The PDK used here is ASAP7 with modified .lib files: the timing, capacitance and power values were changed, while the .lef, .gds and wire RC files are unchanged. All results below are for the modified .lib, and differ from what the original PDK gives.

<file path="src/rtl/serdes_pkg.sv">
// Shared types and elaboration-time helpers for the wide-to-narrow serializer.
package serdes_pkg;

    typedef enum logic {
        IDLE = 1'b0,
        SEND = 1'b1
    } state_t;

    function automatic int ratio(input int wide, input int narrow);
        return wide / narrow;
    endfunction

    // A single-beat word still needs a one-bit counter to keep the port legal.
    function automatic int beat_w(input int r);
        return (r > 1) ? $clog2(r) : 1;
    endfunction

endpackage

</file>
<file path="src/rtl/serdes_beat_counter.sv">
// Beat index within the current word: cleared on a word load, advanced on each non-final beat transfer.
module serdes_beat_counter
    import serdes_pkg::*;
#(
    parameter int RATIO = 4
) (
    input  logic                        clk_f,
    input  logic                        reset,
    input  logic                        clear,
    input  logic                        inc,
    output logic [beat_w(RATIO)-1:0]    beat,
    output logic                        is_last
);

    localparam int BW = beat_w(RATIO);
    localparam logic [BW-1:0] LAST_BEAT = BW'(RATIO - 1);

    assign is_last = (beat == LAST_BEAT);

    // NOTE: sequential state uses non-blocking assignments so every register samples pre-edge values.
    always_ff @(posedge clk_f or posedge reset) begin
        if (reset) begin
            beat <= '0;
        end else if (clear) begin
            beat <= '0;
        end else if (inc && !is_last) begin
            beat <= beat + 1'b1;
        end
    end

endmodule

</file>
<file path="src/rtl/demux_serializer_param.sv">
// Splits each WIDE_W word into WIDE_W/NARROW_W beats with valid/ready on both sides.
// Define LSB_FIRST_EN to emit the least-significant slice first; default is MSB slice first.
module demux_serializer_param
    import serdes_pkg::*;
#(
    parameter int WIDE_W   = 32,
    parameter int NARROW_W = 8
) (
    input  logic                clk_f,
    input  logic                reset,
    input  logic [WIDE_W-1:0]   data_in,
    input  logic                valid_in,
    output logic                ready_in,
    output logic [NARROW_W-1:0] data_out,
    output logic                valid_out,
    output logic                last_out,
    input  logic                ready_out
);

    localparam int RATIO = ratio(WIDE_W, NARROW_W);
    localparam int BW    = beat_w(RATIO);

    generate
        if ((WIDE_W % NARROW_W) != 0 || RATIO < 2) begin : g_bad_widths
            $error("demux_serializer_param: WIDE_W must be a multiple of NARROW_W with ratio >= 2");
        end
    endgenerate

    state_t              state;
    state_t              state_d;
    logic [WIDE_W-1:0]   hold;
    logic [BW-1:0]       beat;
    logic                is_last;
    logic                load;
    logic                advance;
    logic                ready_int;

    serdes_beat_counter #(
        .RATIO (RATIO)
    ) u_beat_counter (
        .clk_f   (clk_f),
        .reset   (reset),
        .clear   (load),
        .inc     (advance),
        .beat    (beat),
        .is_last (is_last)
    );

    // NOTE: every combinational output gets a default first so no path through the case infers a latch.
    always_comb begin
        state_d   = state;
        load      = 1'b0;
        advance   = 1'b0;
        valid_out = 1'b0;
        last_out  = 1'b0;
        ready_int = 1'b0;
        case (state)
            IDLE: begin
                ready_int = 1'b1;
                if (valid_in) begin
                    load    = 1'b1;
                    state_d = SEND;
                end
            end
            SEND: begin
                valid_out = 1'b1;
                last_out  = is_last;
                ready_int = is_last & ready_out;
                if (ready_out) begin
                    if (!is_last) begin
                        advance = 1'b1;
                    end else if (valid_in) begin
                        load = 1'b1;
                    end else begin
                        state_d = IDLE;
                    end
                end
            end
            default: state_d = IDLE;
        endcase
    end

    assign ready_in = ready_int & ~reset;

    always_comb begin
        data_out = '0;
        if (state == SEND) begin
`ifdef LSB_FIRST_EN
            data_out = hold[int'(beat)*NARROW_W +: NARROW_W];
`else
            data_out = hold[WIDE_W-1-int'(beat)*NARROW_W -: NARROW_W];
`endif
        end
    end

    // NOTE: the hold register is reset too, so a discarded partial word never leaks after release.
    always_ff @(posedge clk_f or posedge reset) begin
        if (reset) begin
            state <= IDLE;
            hold  <= '0;
        end else begin
            state <= state_d;
            if (load) begin
                hold <= data_in;
            end
        end
    end

endmodule

</file>
<file path="config.mk">
export PLATFORM = asap7
export DESIGN_NAME = demux_serializer_param
export DESIGN_NICKNAME = d
export VERILOG_FILES = /design/src/rtl/serdes_pkg.sv /design/src/rtl/serdes_beat_counter.sv /design/src/rtl/demux_serializer_param.sv
export SDC_FILE = /design/constraint.sdc
export NUM_CORES = 1
export LEC_CHECK = 0
export BC_NLDM_LIB_FILES = /design/modified/asap7sc7p5t_AO_RVT_FF_nldm_211120.lib /design/modified/asap7sc7p5t_INVBUF_RVT_FF_nldm_220122.lib /design/modified/asap7sc7p5t_OA_RVT_FF_nldm_211120.lib /design/modified/asap7sc7p5t_SIMPLE_RVT_FF_nldm_211120.lib /design/modified/asap7sc7p5t_SEQ_RVT_FF_nldm_220123.lib
export BUFFER_PORTS_ARGS = -buffer_cell BUFx2_ASAP7_75t_R
export CORE_MARGIN = 1.2
export CORE_UTILIZATION = 56
export CORNER = BC
export CTS_CLUSTER_DIAMETER = 8
export CTS_CLUSTER_SIZE = 14
export DETAILED_ROUTE_END_ITERATION = 12
export PLACE_DENSITY = 0.93
export SLEW_MARGIN = 5
export SYNTH_ARGS = -nofsm -noshare
export SYNTH_HDL_FRONTEND = slang
export SYNTH_SLANG_ARGS = --single-unit
</file>
<file path="constraint.sdc">
# times in ps, capacitances in fF
create_clock -name clk_f -period 175 [get_ports clk_f]
set_input_delay 35 -clock clk_f [delete_from_list [all_inputs] [get_ports clk_f]]
set_output_delay 35 -clock clk_f [all_outputs]
set_load 2 [all_outputs]
</file>
<file path="asap7_excerpts/config.mk">
# Excerpt of asap7/config.mk
# The design's config.mk overrides what is set with ?=.
export DONT_USE_CELLS          = *x1p*_ASAP7* *xp*_ASAP7*
export DONT_USE_CELLS          += SDF* ICG*
export MIN_ROUTING_LAYER       ?= M2
export MIN_CLK_ROUTING_LAYER   ?= M4
export MAX_ROUTING_LAYER       ?= M7
</file>
<file path="asap7_excerpts/tech.lef">
# Excerpt of asap7/lef/asap7_tech_1x_201209.lef
LAYER M1
  TYPE ROUTING ;
  DIRECTION VERTICAL ;
  PITCH 0.036 ;
  WIDTH 0.018 ;
END M1
LAYER M2
  TYPE ROUTING ;
  DIRECTION HORIZONTAL ;
  WIDTH 0.018 ;
  PITCH 0.045 0.036 ;
END M2
LAYER M3
  TYPE ROUTING ;
  DIRECTION VERTICAL ;
  PITCH 0.036 ;
  WIDTH 0.018 ;
END M3
LAYER M4
  TYPE ROUTING ;
  DIRECTION HORIZONTAL ;
  PITCH 0.048 ;
  WIDTH 0.024 ;
END M4
LAYER M5
  TYPE ROUTING ;
  DIRECTION VERTICAL ;
  PITCH 0.048 ;
  WIDTH 0.024 ;
END M5
LAYER M6
  TYPE ROUTING ;
  DIRECTION HORIZONTAL ;
  PITCH 0.064 ;
  WIDTH 0.032 ;
END M6
LAYER M7
  TYPE ROUTING ;
  DIRECTION VERTICAL ;
  PITCH 0.064 ;
  WIDTH 0.032 ;
  TYPE ROUTING ;
  DIRECTION VERTICAL ;
END M7
# Excerpt of asap7/lef/asap7sc7p5t_28_R_1x_220121a.lef
SITE asap7sc7p5t
  CLASS CORE ;
  SIZE 0.054 BY 0.270 ;
END asap7sc7p5t
</file>
<file path="asap7_excerpts/setRC.tcl">
# Excerpt of asap7/setRC.tcl
# kohm/um and fF/um, for estimates until the routed wires are extracted.
set_layer_rc -layer M2 -resistance 4.62311E-02 -capacitance 1.84542E-01
set_layer_rc -layer M3 -resistance 3.63251E-02 -capacitance 1.53955E-01
set_layer_rc -layer M4 -resistance 2.03083E-02 -capacitance 1.89434E-01
set_layer_rc -layer M5 -resistance 1.93005E-02 -capacitance 1.71593E-01
set_layer_rc -layer M6 -resistance 1.18619E-02 -capacitance 1.76146E-01
set_layer_rc -layer M7 -resistance 1.25311E-02 -capacitance 1.47030E-01
set_wire_rc -signal -resistance 3.23151E-02 -capacitance 1.73323E-01
set_wire_rc -clock -resistance 5.13971E-02 -capacitance 1.44549E-01
</file>
<file path="asap7_excerpts/modified/cells.lib">
/* modified .lib: these are not the original PDK's values */
/* Excerpt of the modified library that the flow read. It holds, for a selection of cell families,
   the type with the most instances after synthesis of run 1. It also covers part of the worst setup
   path after layout of run 1. Delay tables are given for some arcs of that path, cut to the rows
   and columns near its slews and loads. Further tables are examples, with their first few index
   points only. All files have the units and conditions of the first. Everything else is left out.
   */
/* /design/modified/asap7sc7p5t_AO_RVT_FF_nldm_211120.lib (modified) */
library (asap7sc7p5t_AO_RVT_FF_nldm_211120) {
  delay_model : table_lookup;
  capacitive_load_unit (1,ff);
  leakage_power_unit : "1pW";
  time_unit : "1ps";
  voltage_unit : "1V";
  nom_voltage : 0.77;
  lu_table_template (delay_template_7x7_x1) {
    variable_1 : input_net_transition;
    variable_2 : total_output_net_capacitance;
  }
  power_lut_template (power_template_7x7_x1) {
    variable_1 : input_transition_time;
    variable_2 : total_output_net_capacitance;
  }
  cell (AO221x1_ASAP7_75t_R) {
    area : 0.1458;
    leakage_power () {
      value : 59.0019;
    }
    pin (Y) {
      direction : output;
      function : "(A1 * A2) + (B1 * B2) + (C)";
      max_capacitance : 46.08;
      timing () {
        related_pin : "A1";
        timing_sense : positive_unate;
        timing_type : combinational;
        cell_rise (delay_template_7x7_x1) {
          index_1 ("5, 10, 20");
          index_2 ("0.72, 1.44");
          values ( \
            "24.6703, 27.8363", \
            "26.329, 29.4992", \
            "30.0908, 33.2487" \
          );
        }
      }
      internal_power () {
        related_pin : "C";
        when : "(!A1 * !A2 * !B1 * !B2)";
        rise_power (power_template_7x7_x1) {
          index_1 ("5, 10");
          index_2 ("0.72, 1.44");
          values ( \
            "0.113963, 0.118528", \
            "0.11062, 0.114971" \
          );
        }
      }
    }
    pin (A1) {
      direction : input;
      capacitance : 0.498178;
      rise_capacitance : 0.491036;
      fall_capacitance : 0.498178;
    }
    pin (A2) {
      direction : input;
      capacitance : 0.465701;
      rise_capacitance : 0.463;
      fall_capacitance : 0.465701;
    }
    pin (B1) {
      direction : input;
      capacitance : 0.541913;
      rise_capacitance : 0.5419;
      fall_capacitance : 0.541913;
    }
    pin (B2) {
      direction : input;
      capacitance : 0.510707;
      rise_capacitance : 0.510707;
      fall_capacitance : 0.505885;
    }
    pin (C) {
      direction : input;
      capacitance : 0.507691;
      rise_capacitance : 0.500354;
      fall_capacitance : 0.507691;
    }
  }
}
/* /design/modified/asap7sc7p5t_INVBUF_RVT_FF_nldm_220122.lib (modified) */
library (asap7sc7p5t_INVBUF_RVT_FF_nldm_211120) {
  lu_table_template (delay_template_7x7_x1) {
    variable_1 : input_net_transition;
    variable_2 : total_output_net_capacitance;
  }
  cell (BUFx2_ASAP7_75t_R) {
    area : 0.0729;
    leakage_power () {
      value : 51.3174;
    }
    pin (Y) {
      direction : output;
      function : "A";
      max_capacitance : 92.16;
      timing () {
        related_pin : "A";
        timing_sense : positive_unate;
        timing_type : combinational;
        cell_fall (delay_template_7x7_x1) {
          index_1 ("5, 10, 20");
          index_2 ("1.44, 2.88, 5.76");
          values ( \
            "13.663, 15.9176, 19.8094", \
            "15.3337, 17.59, 21.4519", \
            "18.5218, 20.787, 24.6517" \
          );
        }
      }
    }
    pin (A) {
      direction : input;
      capacitance : 0.450093;
      rise_capacitance : 0.450093;
      fall_capacitance : 0.449831;
    }
  }
  cell (INVx1_ASAP7_75t_R) {
    area : 0.04374;
    leakage_power () {
      value : 37.5086;
    }
    pin (Y) {
      direction : output;
      function : "!A";
      max_capacitance : 46.08;
      timing () {
        related_pin : "A";
        timing_sense : negative_unate;
        timing_type : combinational;
        cell_rise (delay_template_7x7_x1) {
          index_1 ("5, 10");
          index_2 ("0.72, 1.44");
          values ( \
            "4.53029, 6.25288", \
            "5.8195, 7.71972" \
          );
        }
      }
    }
    pin (A) {
      direction : input;
      capacitance : 0.560647;
      rise_capacitance : 0.560616;
      fall_capacitance : 0.560647;
    }
  }
}
/* /design/modified/asap7sc7p5t_OA_RVT_FF_nldm_211120.lib (modified) */
library (asap7sc7p5t_OA_RVT_FF_nldm_211120) {
  lu_table_template (delay_template_7x7_x1) {
    variable_1 : input_net_transition;
    variable_2 : total_output_net_capacitance;
  }
  power_lut_template (power_template_7x7_x1) {
    variable_1 : input_transition_time;
    variable_2 : total_output_net_capacitance;
  }
  cell (OA21x2_ASAP7_75t_R) {
    area : 0.10206;
    leakage_power () {
      value : 85.243;
    }
    pin (Y) {
      direction : output;
      function : "(A1 * B) + (A2 * B)";
      max_capacitance : 92.16;
      timing () {
        related_pin : "A1";
        timing_sense : positive_unate;
        timing_type : combinational;
        cell_fall (delay_template_7x7_x1) {
          index_1 ("5, 10");
          index_2 ("1.44, 2.88");
          values ( \
            "17.1587, 19.6691", \
            "18.2362, 20.7415" \
          );
        }
      }
      internal_power () {
        related_pin : "B";
        when : "(!A1 * A2)";
        rise_power (power_template_7x7_x1) {
          index_1 ("5, 10");
          index_2 ("1.44, 2.88, 5.76");
          values ( \
            "0.119394, 0.124919, 0.131076", \
            "0.11615, 0.121308, 0.127793" \
          );
        }
      }
    }
    pin (A1) {
      direction : input;
      capacitance : 0.618357;
      rise_capacitance : 0.61012;
      fall_capacitance : 0.618357;
    }
    pin (A2) {
      direction : input;
      capacitance : 0.64849;
      rise_capacitance : 0.64849;
      fall_capacitance : 0.648421;
    }
    pin (B) {
      direction : input;
      capacitance : 0.636321;
      rise_capacitance : 0.636321;
      fall_capacitance : 0.629252;
    }
  }
}
/* /design/modified/asap7sc7p5t_SIMPLE_RVT_FF_nldm_211120.lib (modified) */
library (asap7sc7p5t_SIMPLE_RVT_FF_nldm_250407) {
  lu_table_template (delay_template_7x7) {
    variable_1 : input_net_transition;
    variable_2 : total_output_net_capacitance;
  }
  cell (AND2x4_ASAP7_75t_R) {
    area : 0.1458;
    cell_leakage_power : 201.061;
    leakage_power () {
      value : 201.061;
    }
    pin (Y) {
      direction : output;
      function : "(A * B)";
      max_capacitance : 184.32;
      timing () {
        related_pin : "A";
        timing_sense : positive_unate;
        timing_type : combinational;
        cell_rise (delay_template_7x7) {
          index_1 ("5, 10, 20");
          index_2 ("2.88, 5.76, 11.52");
          values ( \
            "14.3007, 16.8242, 21.1799", \
            "15.2851, 17.8091, 22.1669", \
            "17.0038, 19.5426, 23.9317" \
          );
        }
      }
    }
    pin (A) {
      direction : input;
      capacitance : 1.15086;
      rise_capacitance : 1.15086;
      fall_capacitance : 1.12779;
    }
    pin (B) {
      direction : input;
      capacitance : 1.10905;
      rise_capacitance : 1.10708;
      fall_capacitance : 1.10905;
    }
  }
  cell (NAND2x1_ASAP7_75t_R) {
    area : 0.08748;
    cell_leakage_power : 63.5298;
    leakage_power () {
      value : 63.5298;
    }
    pin (Y) {
      direction : output;
      function : "(!A) + (!B)";
      max_capacitance : 46.08;
      timing () {
        related_pin : "B";
        timing_sense : negative_unate;
        timing_type : combinational;
        cell_fall (delay_template_7x7) {
          index_1 ("20, 40, 80");
          index_2 ("0.72, 1.44");
          values ( \
            "9.18229, 12.1496", \
            "10.9969, 14.979", \
            "12.8007, 17.9452" \
          );
        }
      }
    }
    pin (A) {
      direction : input;
      capacitance : 1.12214;
      rise_capacitance : 1.12214;
      fall_capacitance : 1.08712;
    }
    pin (B) {
      direction : input;
      capacitance : 1.12377;
      rise_capacitance : 1.1221;
      fall_capacitance : 1.12377;
    }
  }
  cell (NOR2x2_ASAP7_75t_R) {
    area : 0.1458;
    cell_leakage_power : 83.491;
    leakage_power () {
      value : 83.491;
    }
    pin (Y) {
      direction : output;
      function : "(!A * !B)";
      max_capacitance : 92.16;
      timing () {
        related_pin : "A";
        timing_sense : negative_unate;
        timing_type : combinational;
        cell_rise (delay_template_7x7) {
          index_1 ("5, 10");
          index_2 ("1.44, 2.88, 5.76");
          values ( \
            "6.01014, 7.70695, 11.0202", \
            "7.06772, 8.82358, 12.1569" \
          );
        }
      }
    }
    pin (A) {
      direction : input;
      capacitance : 1.77098;
      rise_capacitance : 1.71258;
      fall_capacitance : 1.77098;
    }
    pin (B) {
      direction : input;
      capacitance : 1.87033;
      rise_capacitance : 1.87033;
      fall_capacitance : 1.86678;
    }
  }
  cell (OR2x2_ASAP7_75t_R) {
    area : 0.08748;
    cell_leakage_power : 103.595;
    leakage_power () {
      value : 103.595;
    }
    pin (Y) {
      direction : output;
      function : "(A) + (B)";
      max_capacitance : 92.16;
      timing () {
        related_pin : "A";
        timing_sense : positive_unate;
        timing_type : combinational;
        cell_rise (delay_template_7x7) {
          index_1 ("5, 10");
          index_2 ("1.44, 2.88");
          values ( \
            "16.2834, 18.9685", \
            "18.0626, 20.7407" \
          );
        }
      }
    }
    pin (A) {
      direction : input;
      capacitance : 0.407624;
      rise_capacitance : 0.398673;
      fall_capacitance : 0.407624;
    }
    pin (B) {
      direction : input;
      capacitance : 0.40615;
      rise_capacitance : 0.40615;
      fall_capacitance : 0.405744;
    }
  }
  cell (TIEHIx1_ASAP7_75t_R) {
    area : 0.04374;
    cell_leakage_power : 0.536205;
    leakage_power () {
      value : 0.536205;
    }
    pin (H) {
      direction : output;
      function : "1";
    }
  }
  cell (XNOR2x2_ASAP7_75t_R) {
    area : 0.16038;
    cell_leakage_power : 89.5317;
    leakage_power () {
      value : 89.5317;
    }
    pin (Y) {
      direction : output;
      function : "(A * B) + (!A * !B)";
      max_capacitance : 92.16;
      timing () {
        related_pin : "A";
        timing_sense : non_unate;
        timing_type : combinational;
        cell_rise (delay_template_7x7) {
          index_1 ("5, 10, 20");
          index_2 ("1.44, 2.88, 5.76");
          values ( \
            "29.4441, 32.6638, 38.4444", \
            "31.0848, 34.3122, 40.0869", \
            "33.9563, 37.1796, 42.9692" \
          );
        }
      }
    }
    pin (A) {
      direction : input;
      capacitance : 0.865792;
      rise_capacitance : 0.860664;
      fall_capacitance : 0.865792;
    }
    pin (B) {
      direction : input;
      capacitance : 0.811472;
      rise_capacitance : 0.811472;
      fall_capacitance : 0.734574;
    }
  }
}
/* /design/modified/asap7sc7p5t_SEQ_RVT_FF_nldm_220123.lib (modified) */
library (asap7sc7p5t_SEQ_RVT_FF_nldm_220123) {
  lu_table_template (delay_template_7x7) {
    variable_1 : input_net_transition;
    variable_2 : total_output_net_capacitance;
  }
  power_lut_template (passive_power_template_7x1) {
    variable_1 : input_transition_time;
  }
  cell (DFFASRHQNx1_ASAP7_75t_R) {
    area : 0.37908;
    leakage_power () {
      value : 167.79;
    }
    pin (QN) {
      direction : output;
      function : "IQN";
      max_capacitance : 46.08;
      timing () {
        related_pin : "CLK";
        timing_sense : non_unate;
        timing_type : rising_edge;
        cell_rise (delay_template_7x7) {
          index_1 ("10, 20, 40");
          index_2 ("0.72, 1.44, 2.88, 5.76");
          values ( \
            "34.6131, 37.8009, 43.0501, 51.7585", \
            "37.0501, 40.2383, 45.487, 54.1981", \
            "40.5966, 43.7723, 49.0225, 57.7329" \
          );
        }
      }
    }
    pin (CLK) {
      direction : input;
      capacitance : 0.523278;
      rise_capacitance : 0.523278;
      fall_capacitance : 0.523076;
      internal_power () {
        when : "(!D * !RESETN * !SETN * !QN)";
        rise_power (passive_power_template_7x1) {
          index_1 ("5, 10, 20");
          values ( \
            "0.2676, 0.263728, 0.259978" \
          );
        }
      }
    }
    pin (D) {
      direction : input;
      capacitance : 0.648366;
      rise_capacitance : 0.648366;
      fall_capacitance : 0.645331;
    }
    pin (RESETN) {
      direction : input;
      capacitance : 0.835025;
      rise_capacitance : 0.835025;
      fall_capacitance : 0.832315;
    }
    pin (SETN) {
      direction : input;
      capacitance : 1.21104;
      rise_capacitance : 1.20859;
      fall_capacitance : 1.21104;
    }
    ff (IQN,IQNN) {
      clear : "!SETN";
      clocked_on : "CLK";
      next_state : "!D";
      preset : "!RESETN";
    }
  }
}
</file>
Results with the modified .lib:
# [Yosys cells after proc, flatten, opt, wreduce, memory -nomap -nowiden]
# Cells that the tools add are included.
[word_totals] ff_bits=35 in_bits=36 out_inout_bits=11 word_cells=30
[classes] n_addsub=2 eq_ne=1 shift=1 n_mux=16 bitwise_logic=4 n_reduce_logical=3
[op_table] op="39-bit by 6-bit indexed part select with 8-bit output" n=1
[op_table] op="1-bit 2-to-1 mux" n=10
[op_table] op="8-bit 2-to-1 mux" n=1
[op_table] op="1-bit one-hot mux with 2 select lines" n=3
[op_table] op="5-bit by 5-bit subtractor with 6-bit output, first input constant" n=1
[op_table] op="2-bit 2-to-1 mux" n=2
[op_table] op="2-bit by 1-bit adder with 2-bit output, second input constant" n=1
[op_table] op="1-bit bitwise AND" n=2
[op_table] op="2-bit == test, second input constant" n=1
[op_table] op="1-bit NOT" n=2
[op_table] op="2-bit nonzero test" n=1
[op_table] op="1-bit logical AND" n=1
[op_table] op="1-bit logical NOT" n=1

# [Longest topological paths before layout]
# Gate-level depths: netlist of run 1.
[logic_depth] ltp_word=7 depth_mapped=5 depth_no_buf=3

# [Cells and area by module]
# A second synthesis of run 1 with hierarchy kept.
[hier_totals] cells_unflattened=211 area_unflattened_um2=27.979
[modules_own_cells] module="demux_serializer_param" instances=1 cells_each=198 area_each_um2=26.434 seq_area_each_um2=12.510
[modules_own_cells] module="serdes_beat_counter" instances=1 cells_each=13 area_each_um2=1.545 seq_area_each_um2=0.758

# [Worst setup path after synthesis of run 1]
# No wires, ideal clock.
[synth_path] path_kind="register to output" start="register u_beat_counter.beat[1]" end="output data_out[0]" arrival_ps=127.9 required_ps=140.0 slack_ps=12.1 path_stages_with_launch=6 n_path_buf=2 path_cell_list="DFFASRHQNx1 BUFx3 INVx1 BUFx3 OA211x2 OA21x2"
[synth_between] elab_chain_cells=3
[synth_lines] element="start, declared" line_no="serdes_beat_counter.sv:11" rtl="output logic [beat_w(RATIO)-1:0] beat,"
[synth_lines] element="start signal, assigned" line_no="serdes_beat_counter.sv:27" rtl="beat <= beat + 1'b1;"
[synth_lines] element="5-bit by 5-bit subtractor with 6-bit output" line_no="demux_serializer_param.sv:91" rtl="data_out = hold[WIDE_W-1-int'(beat)*NARROW_W -: NARROW_W];"
[synth_lines] element="39-bit by 6-bit indexed part select with 8-bit output" line_no="demux_serializer_param.sv:91"
[synth_lines] element="8-bit 2-to-1 mux" line_no="demux_serializer_param.sv:87" rtl="if (state == SEND) begin"
[synth_lines] element="end, declared" line_no="demux_serializer_param.sv:14" rtl="output logic [NARROW_W-1:0] data_out,"
# Every way passes these cells.

# [Final worst setup path of run 1]
[layout_path] start="register u_beat_counter.beat[0]" end="output data_out[0]"
# The elaborated chain is that of the path after synthesis.

# [The excerpt's cells in the synthesized netlist of run 1]
[synth_cells_by_type] cell_type="OA21x2" n=40 total_area_um2=4.082
[synth_cells_by_type] cell_type="INVx1" n=38 total_area_um2=1.662
[synth_cells_by_type] cell_type="DFFASRHQNx1" n=35 total_area_um2=13.268
[synth_cells_by_type] cell_type="AO221x1" n=32 total_area_um2=4.666
[synth_cells_by_type] cell_type="NAND2x1" n=17 total_area_um2=1.487
[synth_cells_by_type] cell_type="BUFx2" n=15 total_area_um2=1.094
[synth_cells_by_type] cell_type="XNOR2x2" n=1 total_area_um2=0.160
[synth_cells_by_type] cell_type="AND2x4" n=1 total_area_um2=0.146
[synth_cells_by_type] cell_type="NOR2x2" n=1 total_area_um2=0.146
[synth_cells_by_type] cell_type="OR2x2" n=1 total_area_um2=0.087
[synth_cells_by_type] cell_type="TIEHIx1" n=1 total_area_um2=0.044
[synth_cells_by_type] cell_type="types not in the excerpt (10)" n=35 total_area_um2=4.024
[synth_cells_by_type] cell_type="all cells" n=217 total_area_um2=30.866

# [Worst setup path after layout of run 1, arc by arc]
# Extracted parasitics: loads include the wires, and delays are computed at the effective capacitance, not at the whole load.
[layout_launch] path_kind="register to output" launch_clk_at_ps=37.2
[layout_arcs] cell_type="DFFASRHQNx1" pins="CLK to QN" edge_in_out="rise to rise" wire_delay_in_ps=0.0 input_transition_ps=24.2 fanout=3 load_fF=2.62 arc_delay_ps=45.2
[layout_arcs] cell_type="BUFx4f" pins="A to Y" edge_in_out="rise to rise" wire_delay_in_ps=0.1 input_transition_ps=23.4 fanout=12 load_fF=11.80 arc_delay_ps=23.9
[layout_arcs] cell_type="NAND2x1" pins="B to Y" edge_in_out="rise to fall" wire_delay_in_ps=1.0 input_transition_ps=22.3 fanout=1 load_fF=0.56 arc_delay_ps=8.7
[layout_arcs] cell_type="OA211x2" pins="B to Y" edge_in_out="fall to fall" wire_delay_in_ps=0.0 input_transition_ps=10.8 fanout=1 load_fF=0.92 arc_delay_ps=26.6
[layout_arcs] cell_type="OA21x2" pins="A1 to Y" edge_in_out="fall to fall" wire_delay_in_ps=0.1 input_transition_ps=10.0 fanout=1 load_fF=0.46 arc_delay_ps=16.5
[layout_arcs] cell_type="BUFx2" pins="A to Y" edge_in_out="fall to fall" wire_delay_in_ps=0.0 input_transition_ps=5.7 fanout=1 load_fF=2.47 arc_delay_ps=15.3
[layout_path_end] arrival_ps=175.1 required_ps=140.0 slack_ps=-35.1

Results with the modified .lib:
==> impl_metrics.json, run 1 <==
{
  "synth_area_um2": 30.9,
  "dpl.hpwl_um": 458,
  "max_stage_delay_ps": 45,
  "path_clk_slew_ps": 24,
  "avgSynthCellArea_um2": 0.142,
  "synth-xor-area-share_pct": 0.520,
  "maxCapViolCount": 0,
  "powerDensity_nw_per_um2": 42000,
  "cts_tree": "done",
  "wl_um": 656,
  "hold_violations": 0,
  "timing.final.crit_share_pct": 120,
  "synthTopCellsByCount": "OA21x2 (40), INVx1 (38), DFFASRHQNx1 (35)",
  "crit_start": "u_beat_counter.beat[0]$_DFFE_PP0P_",
  "max-vdd-ir-drop_mv": 8.98,
  "routed-wl-m3_um": 312,
  "hp-class": "in2reg",
  "path_cells": "BUFx4f -> NAND2x1 -> OA211x2 -> OA21x2 -> BUFx2",
  "synth_flop_cell": "DFFASRHQNx1",
  "post-place-ws_ps": 8.39,
  "ant_nets": 0,
  "yosys-top-cells-area": "DFFASRHQNx1 (43%), AO221x1 (15%), OA21x2 (13%), OA211x2 (6.4%), INVx1 (5.4%)",
  "die-area_um2": 96.5,
  "cts_num_sinks": 35,
  "maxSlewHeadroom_pct": 72.9,
  "critical_path_arrival_ps": 175,
  "worst_slack_ps": -35.1,
  "synthAdderAreaFrac_pct": 0,
  "synth_cell_types": 21,
  "power.total_w": 0.00157,
  "crit_buf_inv": 2,
  "dr_wl_m4_um": 122,
  "synth_comb_area_leader": "compound AO/OA/AOI/OAI gates",
  "grt_pass1_wl_mm": 1.05,
  "cp-endpoint": "data_out[0]",
  "globalplace.congestion": 0.550,
  "setup_viol": 10,
  "synthArstFlopShare_pct": 100,
  "root_buffer": "BUFx2",
  "antenna_cells": 0,
  "syn_inst": 217,
  "fmax_ghz": 4.76,
  "die_h_um": 9.82,
  "drc_errors": 0,
  "final_nets": 329,
  "fp.dieW_um": 9.82,
  "port_buffers": 46,
  "clk_path_buf_depth": 2,
  "reg2regPathDepth": 5,
  "synth_compound_area_share_pct": 36.6,
  "drt_iter0_markers": 93,
  "synth.top_cell.area_share_pct": 43.0,
  "cp_max_fo": 12,
  "layout_min_cycle_time_ps": 210,
  "worstPathRequired_ps": 140,
  "crit-reg2reg-launch": "u_beat_counter.beat[0]$_DFFE_PP0P_",
  "seq_area_frac_synth_pct": 43.0,
  "drive_above_1_share_pct": 44.4,
  "vias_per_cell": 6.96,
  "grt_max_degree": 36,
  "grt_pass1_vias": 2199,
  "rsz0062_at_grt": "yes",
  "endpoint_kind": "primary output",
  "clock_latency_ps": 38,
  "grt_usage_pct": 8.40,
  "yosys.area_share.simple_pct": 6.61,
  "first_pass_iters": 4,
  "finalClockSkew_ps": 2.95,
  "ys_seq_elements": 35,
  "rrSetupSlack_ps": 3,
  "synth.most_common_cell": "OA21x2",
  "top_layer": "M5",
  "status": "complete, but fails checks",
  "startpoint_type": "register",
  "worst_pin_slew_ps": 86.7,
  "crit_family": "flip-flops",
  "reg2reg_to": "hold[12]$_DFFE_PP0P_",
  "cts_made_buffers": 5,
  "fillerInstances": 272,
  "violations": "setup timing",
  "post_drt_wl_per_cell_um": 1.90,
  "worst-setup-path-type": "reg2out",
  "initial_core_util_pct": 59.9,
  "leakagePower_nw": 13.0,
  "row_count": 26,
  "path_depth": 5,
  "yosys_warnings": 1,
  "cp_slowest_cell": "DFFASRHQNx1",
  "drt-m2-wl_um": 192,
  "ios": 47,
  "syn2layout_area_growth_pct": 21.0,
  "grt_overflow_total": 0,
  "vias": 2401,
  "drv_slew": 0,
  "yosysTopAreaCell": "DFFASRHQNx1",
  "core_area_um2": 51.6,
  "htreeDepth": 2
}
how the worst min path moves through the flow:
stage,end,slack (ps),start,cells after the start
after floorplan,hold[0]$_DFFE_PP0P_,41,data_in[0],1
after global placement,hold[31]$_DFFE_PP0P_,53,data_in[31],2
after detailed placement,hold[23]$_DFFE_PP0P_,53,data_in[23],2
after CTS,hold[30]$_DFFE_PP0P_,10,data_in[30],2
after global routing,hold[23]$_DFFE_PP0P_,8,data_in[23],2
final,hold[23]$_DFFE_PP0P_,10,data_in[23],2
stage by stage:
stage                     util [%]  area, um2  hold slack, ps  cells  TNS (ps)
after global routing          72.5       37.4            7.68    345      -415
final                         72.5       37.4            10.1    345      -314
after CTS                     71.9       37.0            9.75    344      -315
after detailed placement      70.2       36.2            52.8    336         0
after floorplan                  -       32.4            41.0    251         0
after global placement        70.2       36.2            52.7    336         0
per-layer routing:
layer | GRT usage [%] | vias up
M4 | 2.98 | 38
M7 | 0 | -
M5 | 2.70 | 0
M3 | 16.0 | 292
M1 | - | 880
M6 | 0 | 0
M2 | 19.4 | 1191
logic make-up (layout without fill, tap and decap cells):
| logic type | count (synthesis) | after routing |
|---|---|---|
| and+or+nand+nor | 22 | 22 |
| xor gates and xnor gates | 1 | 1 |
| AOI/OAI and AO/OA | 94 | 94 |
| DFF | 35 | 35 |
| buffers and inverters | 64 | 106 |
| other | 1 | 35 |
layout make-up:
class | count | area, um2 | area share, %
multi-input cells | 117 | 13.5 | 36.1
flip-flops and latches | 35 | 13.3 | 35.5
repair buffers | 61 | 5.21 | 13.9
inverters | 38 | 1.68 | 4.49
tie cells | 35 | 1.53 | 4.10
well taps | 52 | 1.52 | 4.06
clock buffers | 6 | 0.598 | 1.60
clock inverters | 1 | 0.0729 | 0.195
state kept, by name, indices dropped and copies added, names as in the netlist:
| name | count |
|---|---|
| u_beat_counter.beat | 2 |
| state | 1 |
| hold | 32 |
where the power goes:
part	internal [W]	switching [W]	leakage, nW
logic	0.000414	0.000499	8.85
clock network	0.0000483	0.000102	0.319
registers	0.000428	0.0000796	3.78
layout by cell type (no fill, tap or decap), types with 2 or more instances in the layout:
| cell type | count |
|---|---|
| BUFx3 | 9 |
| BUFx6f | 8 |
| INVx1 | 37 |
| AO221x1 | 32 |
| TIEHIx1 | 35 |
| DFFASRHQNx1 | 35 |
| AO21x1 | 2 |
| BUFx2 | 48 |
| OA21x2 | 40 |
| OA211x2 | 17 |
| NAND2x1 | 17 |
what timing repair did:
item / in CTS / in global routing
pin swaps: 1 / 2
endpoints found under the setup margin: 11 / 42
resized for setup: 4 / 8
cloned: 0 / 1
hold buffers: 0 / 0
setup buffers: 1 / 0
No activity file was read; power rests on OpenSTA's default activity.
==> inputs of run 2 (changes only) <==
--- a/config.mk
+++ b/config.mk
@@ -8,12 +8,12 @@
 export BC_NLDM_LIB_FILES = /design/modified/asap7sc7p5t_AO_RVT_FF_nldm_211120.lib /design/modified/asap7sc7p5t_INVBUF_RVT_FF_nldm_220122.lib /design/modified/asap7sc7p5t_OA_RVT_FF_nldm_211120.lib /design/modified/asap7sc7p5t_SIMPLE_RVT_FF_nldm_211120.lib /design/modified/asap7sc7p5t_SEQ_RVT_FF_nldm_220123.lib
 export BUFFER_PORTS_ARGS = -buffer_cell BUFx2_ASAP7_75t_R
 export CORE_MARGIN = 1.2
-export CORE_UTILIZATION = 56
+export CORE_UTILIZATION = 60
 export CORNER = BC
 export CTS_CLUSTER_DIAMETER = 8
 export CTS_CLUSTER_SIZE = 14
 export DETAILED_ROUTE_END_ITERATION = 12
-export PLACE_DENSITY = 0.93
+export PLACE_DENSITY = 0.95
 export SLEW_MARGIN = 5
 export SYNTH_ARGS = -nofsm -noshare
 export SYNTH_HDL_FRONTEND = slang
==> constraint.sdc (replaced) <==
# times in ps, capacitances in fF
create_clock -name clk_f -period 260 [get_ports clk_f]
set_input_delay 52 -clock clk_f [delete_from_list [all_inputs] [get_ports clk_f]]
set_output_delay 52 -clock clk_f [all_outputs]
set_load 2 [all_outputs]
Results with the modified .lib:
==> impl_metrics.json, run 2 (same netlist as run 1, synthesis figures left out) <==
{
  "status": "completed",
  "crit_buf_inv": 2,
  "endpoint_kind": "primary output",
  "grt_pass1_wl_um": 947,
  "row_count": 26,
  "max-vdd-ir-drop_mv": 5.01,
  "power.total_w": 0.000994,
  "top_regs": "hold x32, u_beat_counter.beat x2, state x1",
  "power_switching_w": 0.000434,
  "maxCapViolCount": 0,
  "setup_viol": 0,
  "dpl.hpwl_um": 430,
  "path_depth": 4,
  "path_clk_slew_ps": 23,
  "rsz0062_at_grt": "no",
  "initial_core_util_pct": 61.7,
  "setup_tns_ps": 0,
  "cts_setup_buffers": 0,
  "globalplace.congestion": 0.582,
  "first_pass_iters": 5,
  "power_frac_clock_pct": 8.2,
  "largest_reg_flops": 32,
  "core_area_um2": 50.0,
  "root_buffer": "BUFx2",
  "cp_max_fo": 11,
  "worst-setup-path-type": "reg2out",
  "grt_max_degree": 36,
  "worst_slack_ps": 9.77,
  "post_drt_wl_per_cell_um": 1.74,
  "ant_nets": 0,
  "worst_pin_slew_ps": 90.6,
  "dpl-instance-area_um2": 35.6,
  "drt_iter0_markers": 146,
  "final_common_cell": "BUFx2",
  "die-area_um2": 91.6,
  "antenna_cells": 0,
  "hp-class": "in2reg",
  "ios": 47,
  "dr_wl_m4_um": 86,
  "drv_slew": 0,
  "die_h_um": 9.57,
  "grt_pass1_vias": 2073,
  "grt_overflow_total": 0,
  "comb_power_share_pct": 56.8,
  "vias_per_cell": 6.89,
  "placedCellCount": 331,
  "grt_usage_pct": 8.23,
  "seqPwrFrac_pct": 35.0,
  "ctsHoldBuffers": 0,
  "vias": 2321,
  "layout_min_cycle_time_ps": 250,
  "final_cell_mix": "BUFx2 (51), OA21x2 (40), INVx1 (38), DFFASRHQNx1 (35), TIEHIx1 (35)",
  "powerDensity_nw_per_um2": 27600,
  "hold_violations": 0,
  "ctsResizeCount": 0,
  "timing.final.crit_share_pct": 96.2,
  "clk_path_buf_depth": 2,
  "maxSlewHeadroom_pct": 71.7,
  "p_int_w": 0.000560,
  "fmax_ghz": 4.00,
  "crit_family": "flip-flops",
  "port_buffers": 46,
  "largest-register": "hold",
  "cts_tree": "done",
  "worstPathRequired_ps": 208,
  "drc_errors": 0,
  "finalClockSkew_ps": 2.63,
  "cts_made_buffers": 5,
  "htreeDepth": 2,
  "drive_above_1_share_pct": 42.5,
  "fp.dieW_um": 9.57,
  "wl_um": 587,
  "path_cells": "INVx1 -> OA211x2 -> OA21x2 -> BUFx2",
  "final_nets": 322,
  "post-place-ws_ps": 52.6,
  "cts_num_sinks": 35,
  "max_stage_delay_ps": 60,
  "switching_share_pct": 43.7,
  "routed-wl-m3_um": 281,
  "cp_slowest_cell": "DFFASRHQNx1",
  "critical_path_arrival_ps": 198,
  "syn2layout_area_growth_pct": 16.7,
  "startpoint_type": "register",
  "reg2regPathDepth": 5,
  "stdcell_count": 337,
  "drt-m2-wl_um": 188,
  "clock_latency_ps": 37,
  "fillerInstances": 276,
  "fin_area_um2": 36.0,
  "leakagePower_nw": 12.1,
  "hold_depth": 2
}
[run 2: cell count changes in the layout (fill, tap and decap cells not counted), sizes merged]
cell and change:
BUF -7, INV -1
[run 2: metrics by stage]
stage / utilization (%) / hold WS, ps
3_3_place_gp: 71.1 / 58.9
4_1_cts: 72.0 / 27.5
5_1_grt: 72.0 / 25.2
3_5_place_dp: 71.1 / 58.9
6_report: 72.0 / 27.9
2_1_floorplan: - / 57.1
[run 2: power groups by stage]
stage | Combinational [W] | Clock (W) | Sequential [W]
2_1_floorplan | 0.000502 | 0 | 0.000337
3_3_place_gp | 0.000553 | 0 | 0.000352
3_5_place_dp | 0.000563 | 0 | 0.000353
4_1_cts | 0.000565 | 0.0000832 | 0.000347
5_1_grt | 0.000596 | 0.0000892 | 0.000353
6_report | 0.000565 | 0.0000819 | 0.000348
[run 2: per-layer routing]
metal | GRT usage [%] | part of all wire, %
M2 | 18.3 | 32
M5 | 3.42 | 5.1
M3 | 15.8 | 48
M6 | 0 | 0
M4 | 2.83 | 15
M7 | 0 | 0
[run 2: path summary, 6_finish.rpt]
check                           slack, ps              endpoint                               start
worst max-delay path                   10           data_out[0]  u_beat_counter.beat[1]$_DFFE_PP0P_
worst min-delay path                   28  hold[29]$_DFFE_PP0P_                         data_in[29]
worst max register to register         59   hold[0]$_DFFE_PP0P_  u_beat_counter.beat[0]$_DFFE_PP0P_
worst min register to register         60  hold[19]$_DFFE_PP0P_                hold[19]$_DFFE_PP0P_
max in group asynchronous             194  hold[18]$_DFFE_PP0P_                               reset
min in group asynchronous              42   hold[8]$_DFFE_PP0P_                               reset
[run 2: layout make-up]
class / count / area [um2] / area share, %
Timing Repair Buffer: 54 / 4.11 / 11.4
Sequential cell: 35 / 13.3 / 36.8
Inverter: 38 / 1.66 / 4.61
Tie cell: 35 / 1.53 / 4.25
Multi-Input combinational cell: 117 / 13.5 / 37.4
Tap cell: 52 / 1.52 / 4.21
Clock buffer: 6 / 0.452 / 1.25
==> inputs of run 3 (changes only) <==
--- a/config.mk
+++ b/config.mk
@@ -8,12 +8,12 @@
 export BC_NLDM_LIB_FILES = /design/modified/asap7sc7p5t_AO_RVT_FF_nldm_211120.lib /design/modified/asap7sc7p5t_INVBUF_RVT_FF_nldm_220122.lib /design/modified/asap7sc7p5t_OA_RVT_FF_nldm_211120.lib /design/modified/asap7sc7p5t_SIMPLE_RVT_FF_nldm_211120.lib /design/modified/asap7sc7p5t_SEQ_RVT_FF_nldm_220123.lib
 export BUFFER_PORTS_ARGS = -buffer_cell BUFx2_ASAP7_75t_R
 export CORE_MARGIN = 1.2
-export CORE_UTILIZATION = 60
+export CORE_UTILIZATION = 50
 export CORNER = BC
 export CTS_CLUSTER_DIAMETER = 8
 export CTS_CLUSTER_SIZE = 14
 export DETAILED_ROUTE_END_ITERATION = 12
-export PLACE_DENSITY = 0.95
+export PLACE_DENSITY = 0.78
 export SLEW_MARGIN = 5
 export SYNTH_ARGS = -nofsm -noshare
 export SYNTH_HDL_FRONTEND = slang
==> constraint.sdc (replaced) <==
# times in ps, capacitances in fF
create_clock -name clk_f -period 221 [get_ports clk_f]
set_input_delay 44.2 -clock clk_f [delete_from_list [all_inputs] [get_ports clk_f]]
set_output_delay 44.2 -clock clk_f [all_outputs]
set_load 2 [all_outputs]
Results with the modified .lib:
==> impl_metrics.json, run 3 (same netlist as run 1, synthesis figures left out) <==
{
  "status": "completed",
  "final_nets": 327,
  "ant_nets": 0,
  "max_stage_delay_ps": 48,
  "rsz0062_at_grt": "yes",
  "dpl.hpwl_um": 459,
  "critical_path_arrival_ps": 176,
  "ios": 47,
  "drv_slew": 0,
  "hp-class": "in2reg",
  "htreeDepth": 2,
  "maxSlewHeadroom_pct": 75.0,
  "vias_per_cell": 6.90,
  "clk_path_buf_depth": 2,
  "maxCapViolCount": 0,
  "ctsHoldBuffers": 0,
  "cts_made_buffers": 5,
  "grt_usage_pct": 7.61,
  "drive_above_1_share_pct": 43.6,
  "worstPathRequired_ps": 177,
  "initial_core_util_pct": 52.5,
  "largest_reg_flops": 32,
  "clock_latency_ps": 38,
  "port_buffers": 46,
  "die_h_um": 10.3,
  "largest-register": "hold",
  "fp.dieW_um": 10.3,
  "multiInputGateArea_um2": 13.5,
  "path_cells": "BUFx6f -> NAND2x1 -> OA211x2 -> OA21x2 -> BUFx2",
  "top_regs": "hold x32, u_beat_counter.beat x2, state x1",
  "cp_max_fo": 9,
  "syn2layout_area_growth_pct": 19.8,
  "cp_slowest_cell": "DFFASRHQNx1",
  "drc_errors": 0,
  "globalplace.congestion": 0.578,
  "fin_util_pct": 62.9,
  "grt_max_degree": 36,
  "root_buffer": "BUFx2",
  "vias": 2393,
  "core_area_um2": 58.8,
  "final_cell_mix": "BUFx2 (46), OA21x2 (40), INVx1 (38), DFFASRHQNx1 (35), TIEHIx1 (35)",
  "row_count": 28,
  "first_pass_iters": 5,
  "cts_num_sinks": 35,
  "setup_tns_ps": 0,
  "die-area_um2": 105,
  "drt_iter0_markers": 113,
  "max-vdd-ir-drop_mv": 6.76,
  "setup_viol": 0,
  "regArea_um2": 13.3,
  "grt_pass1_wl_mm": 1.02,
  "fillerInstances": 353,
  "endpoint_kind": "primary output",
  "worst_pin_slew_ps": 80.1,
  "path_clk_slew_ps": 25,
  "worst-setup-path-type": "reg2out",
  "wl_um": 655,
  "finalClockSkew_ps": 2.98,
  "grt_overflow_total": 0,
  "post_drt_wl_per_cell_um": 1.89,
  "grt_pass1_vias": 2226,
  "cts_tree": "done",
  "final_common_cell": "BUFx2",
  "startpoint_type": "register",
  "powerDensity_nw_per_um2": 33200,
  "fmax_ghz": 4.55,
  "hold_violations": 0,
  "layout_min_cycle_time_ps": 220,
  "leakagePower_nw": 12.6,
  "timing.final.crit_share_pct": 99.5,
  "antenna_cells": 0
}
-- run 3: power by group --
part | switching [W] | internal (W)
Combinational | 0.000390 | 0.000322
Sequential | 0.0000597 | 0.000339
Clock | 0.0000808 | 0.0000383
-- run 3: stage by stage --
stage          hold WS, ps  instance area, um2  setup WS (ps)  cells  power [W]
2_1_floorplan         50.2                32.4           48.9    251   0.000987
3_3_place_gp          58.7                35.8           41.2    337    0.00107
3_5_place_dp          59.5                35.8           39.2    337    0.00108
4_1_cts               19.5                36.5          -1.08    344    0.00120
5_1_grt               17.2                37.0          -4.90    347    0.00128
6_report              19.7                37.0           1.16    347    0.00123
-- run 3: area by class of cell --
| type | count | share of cell area [%] |
|---|---|---|
| tap | 56 | 4.41 |
| sequential | 35 | 35.9 |
| multi-input combinational | 117 | 36.5 |
| tie | 35 | 4.14 |
| timing repair buffer | 59 | 12.8 |
| clock inverter | 1 | 0.197 |
| inverter | 38 | 4.49 |
| clock buffer | 6 | 1.62 |
-- run 3: path summary, 6_finish.rpt --
path                                                     from              endpoint  slack (ps)  depth (start not counted)
max reg2reg                u_beat_counter.beat[0]$_DFFE_PP0P_  hold[20]$_DFFE_PP0P_          35                          5
max                        u_beat_counter.beat[0]$_DFFE_PP0P_           data_out[5]           1                          5
min reg2reg                              hold[22]$_DFFE_PP0P_  hold[22]$_DFFE_PP0P_          60                          3
min in group asynchronous                               reset   hold[9]$_DFFE_PP0P_          34                          3
max in group asynchronous                               reset  hold[20]$_DFFE_PP0P_         168                          3
min                                               data_in[23]  hold[23]$_DFFE_PP0P_          20                          2
-- run 3: per-layer routing --
| metal | wire length, um | global-route usage (%) |
|---|---|---|
| M4 | 102 | 3.09 |
| M7 | 0 | 0 |
| M6 | 0 | 0 |
| M5 | 18 | 2.05 |
| M3 | 313 | 15.3 |
| M2 | 220 | 16.6 |
-- run 3: timing repair --
action                     CTS  global route
setup endpoints to repair    8             9
gates resized for setup      2            10
cloned                       0             2
setup buffers                0             1
-- run 3: worst max-delay path: cells and delay by family (launching register included) --
family	cells	cell delay, ps
flip-flops	1	48
AO/OA/AOI/OAI	2	44
buffers and inverters	2	37
AND/OR/NAND/NOR	1	8
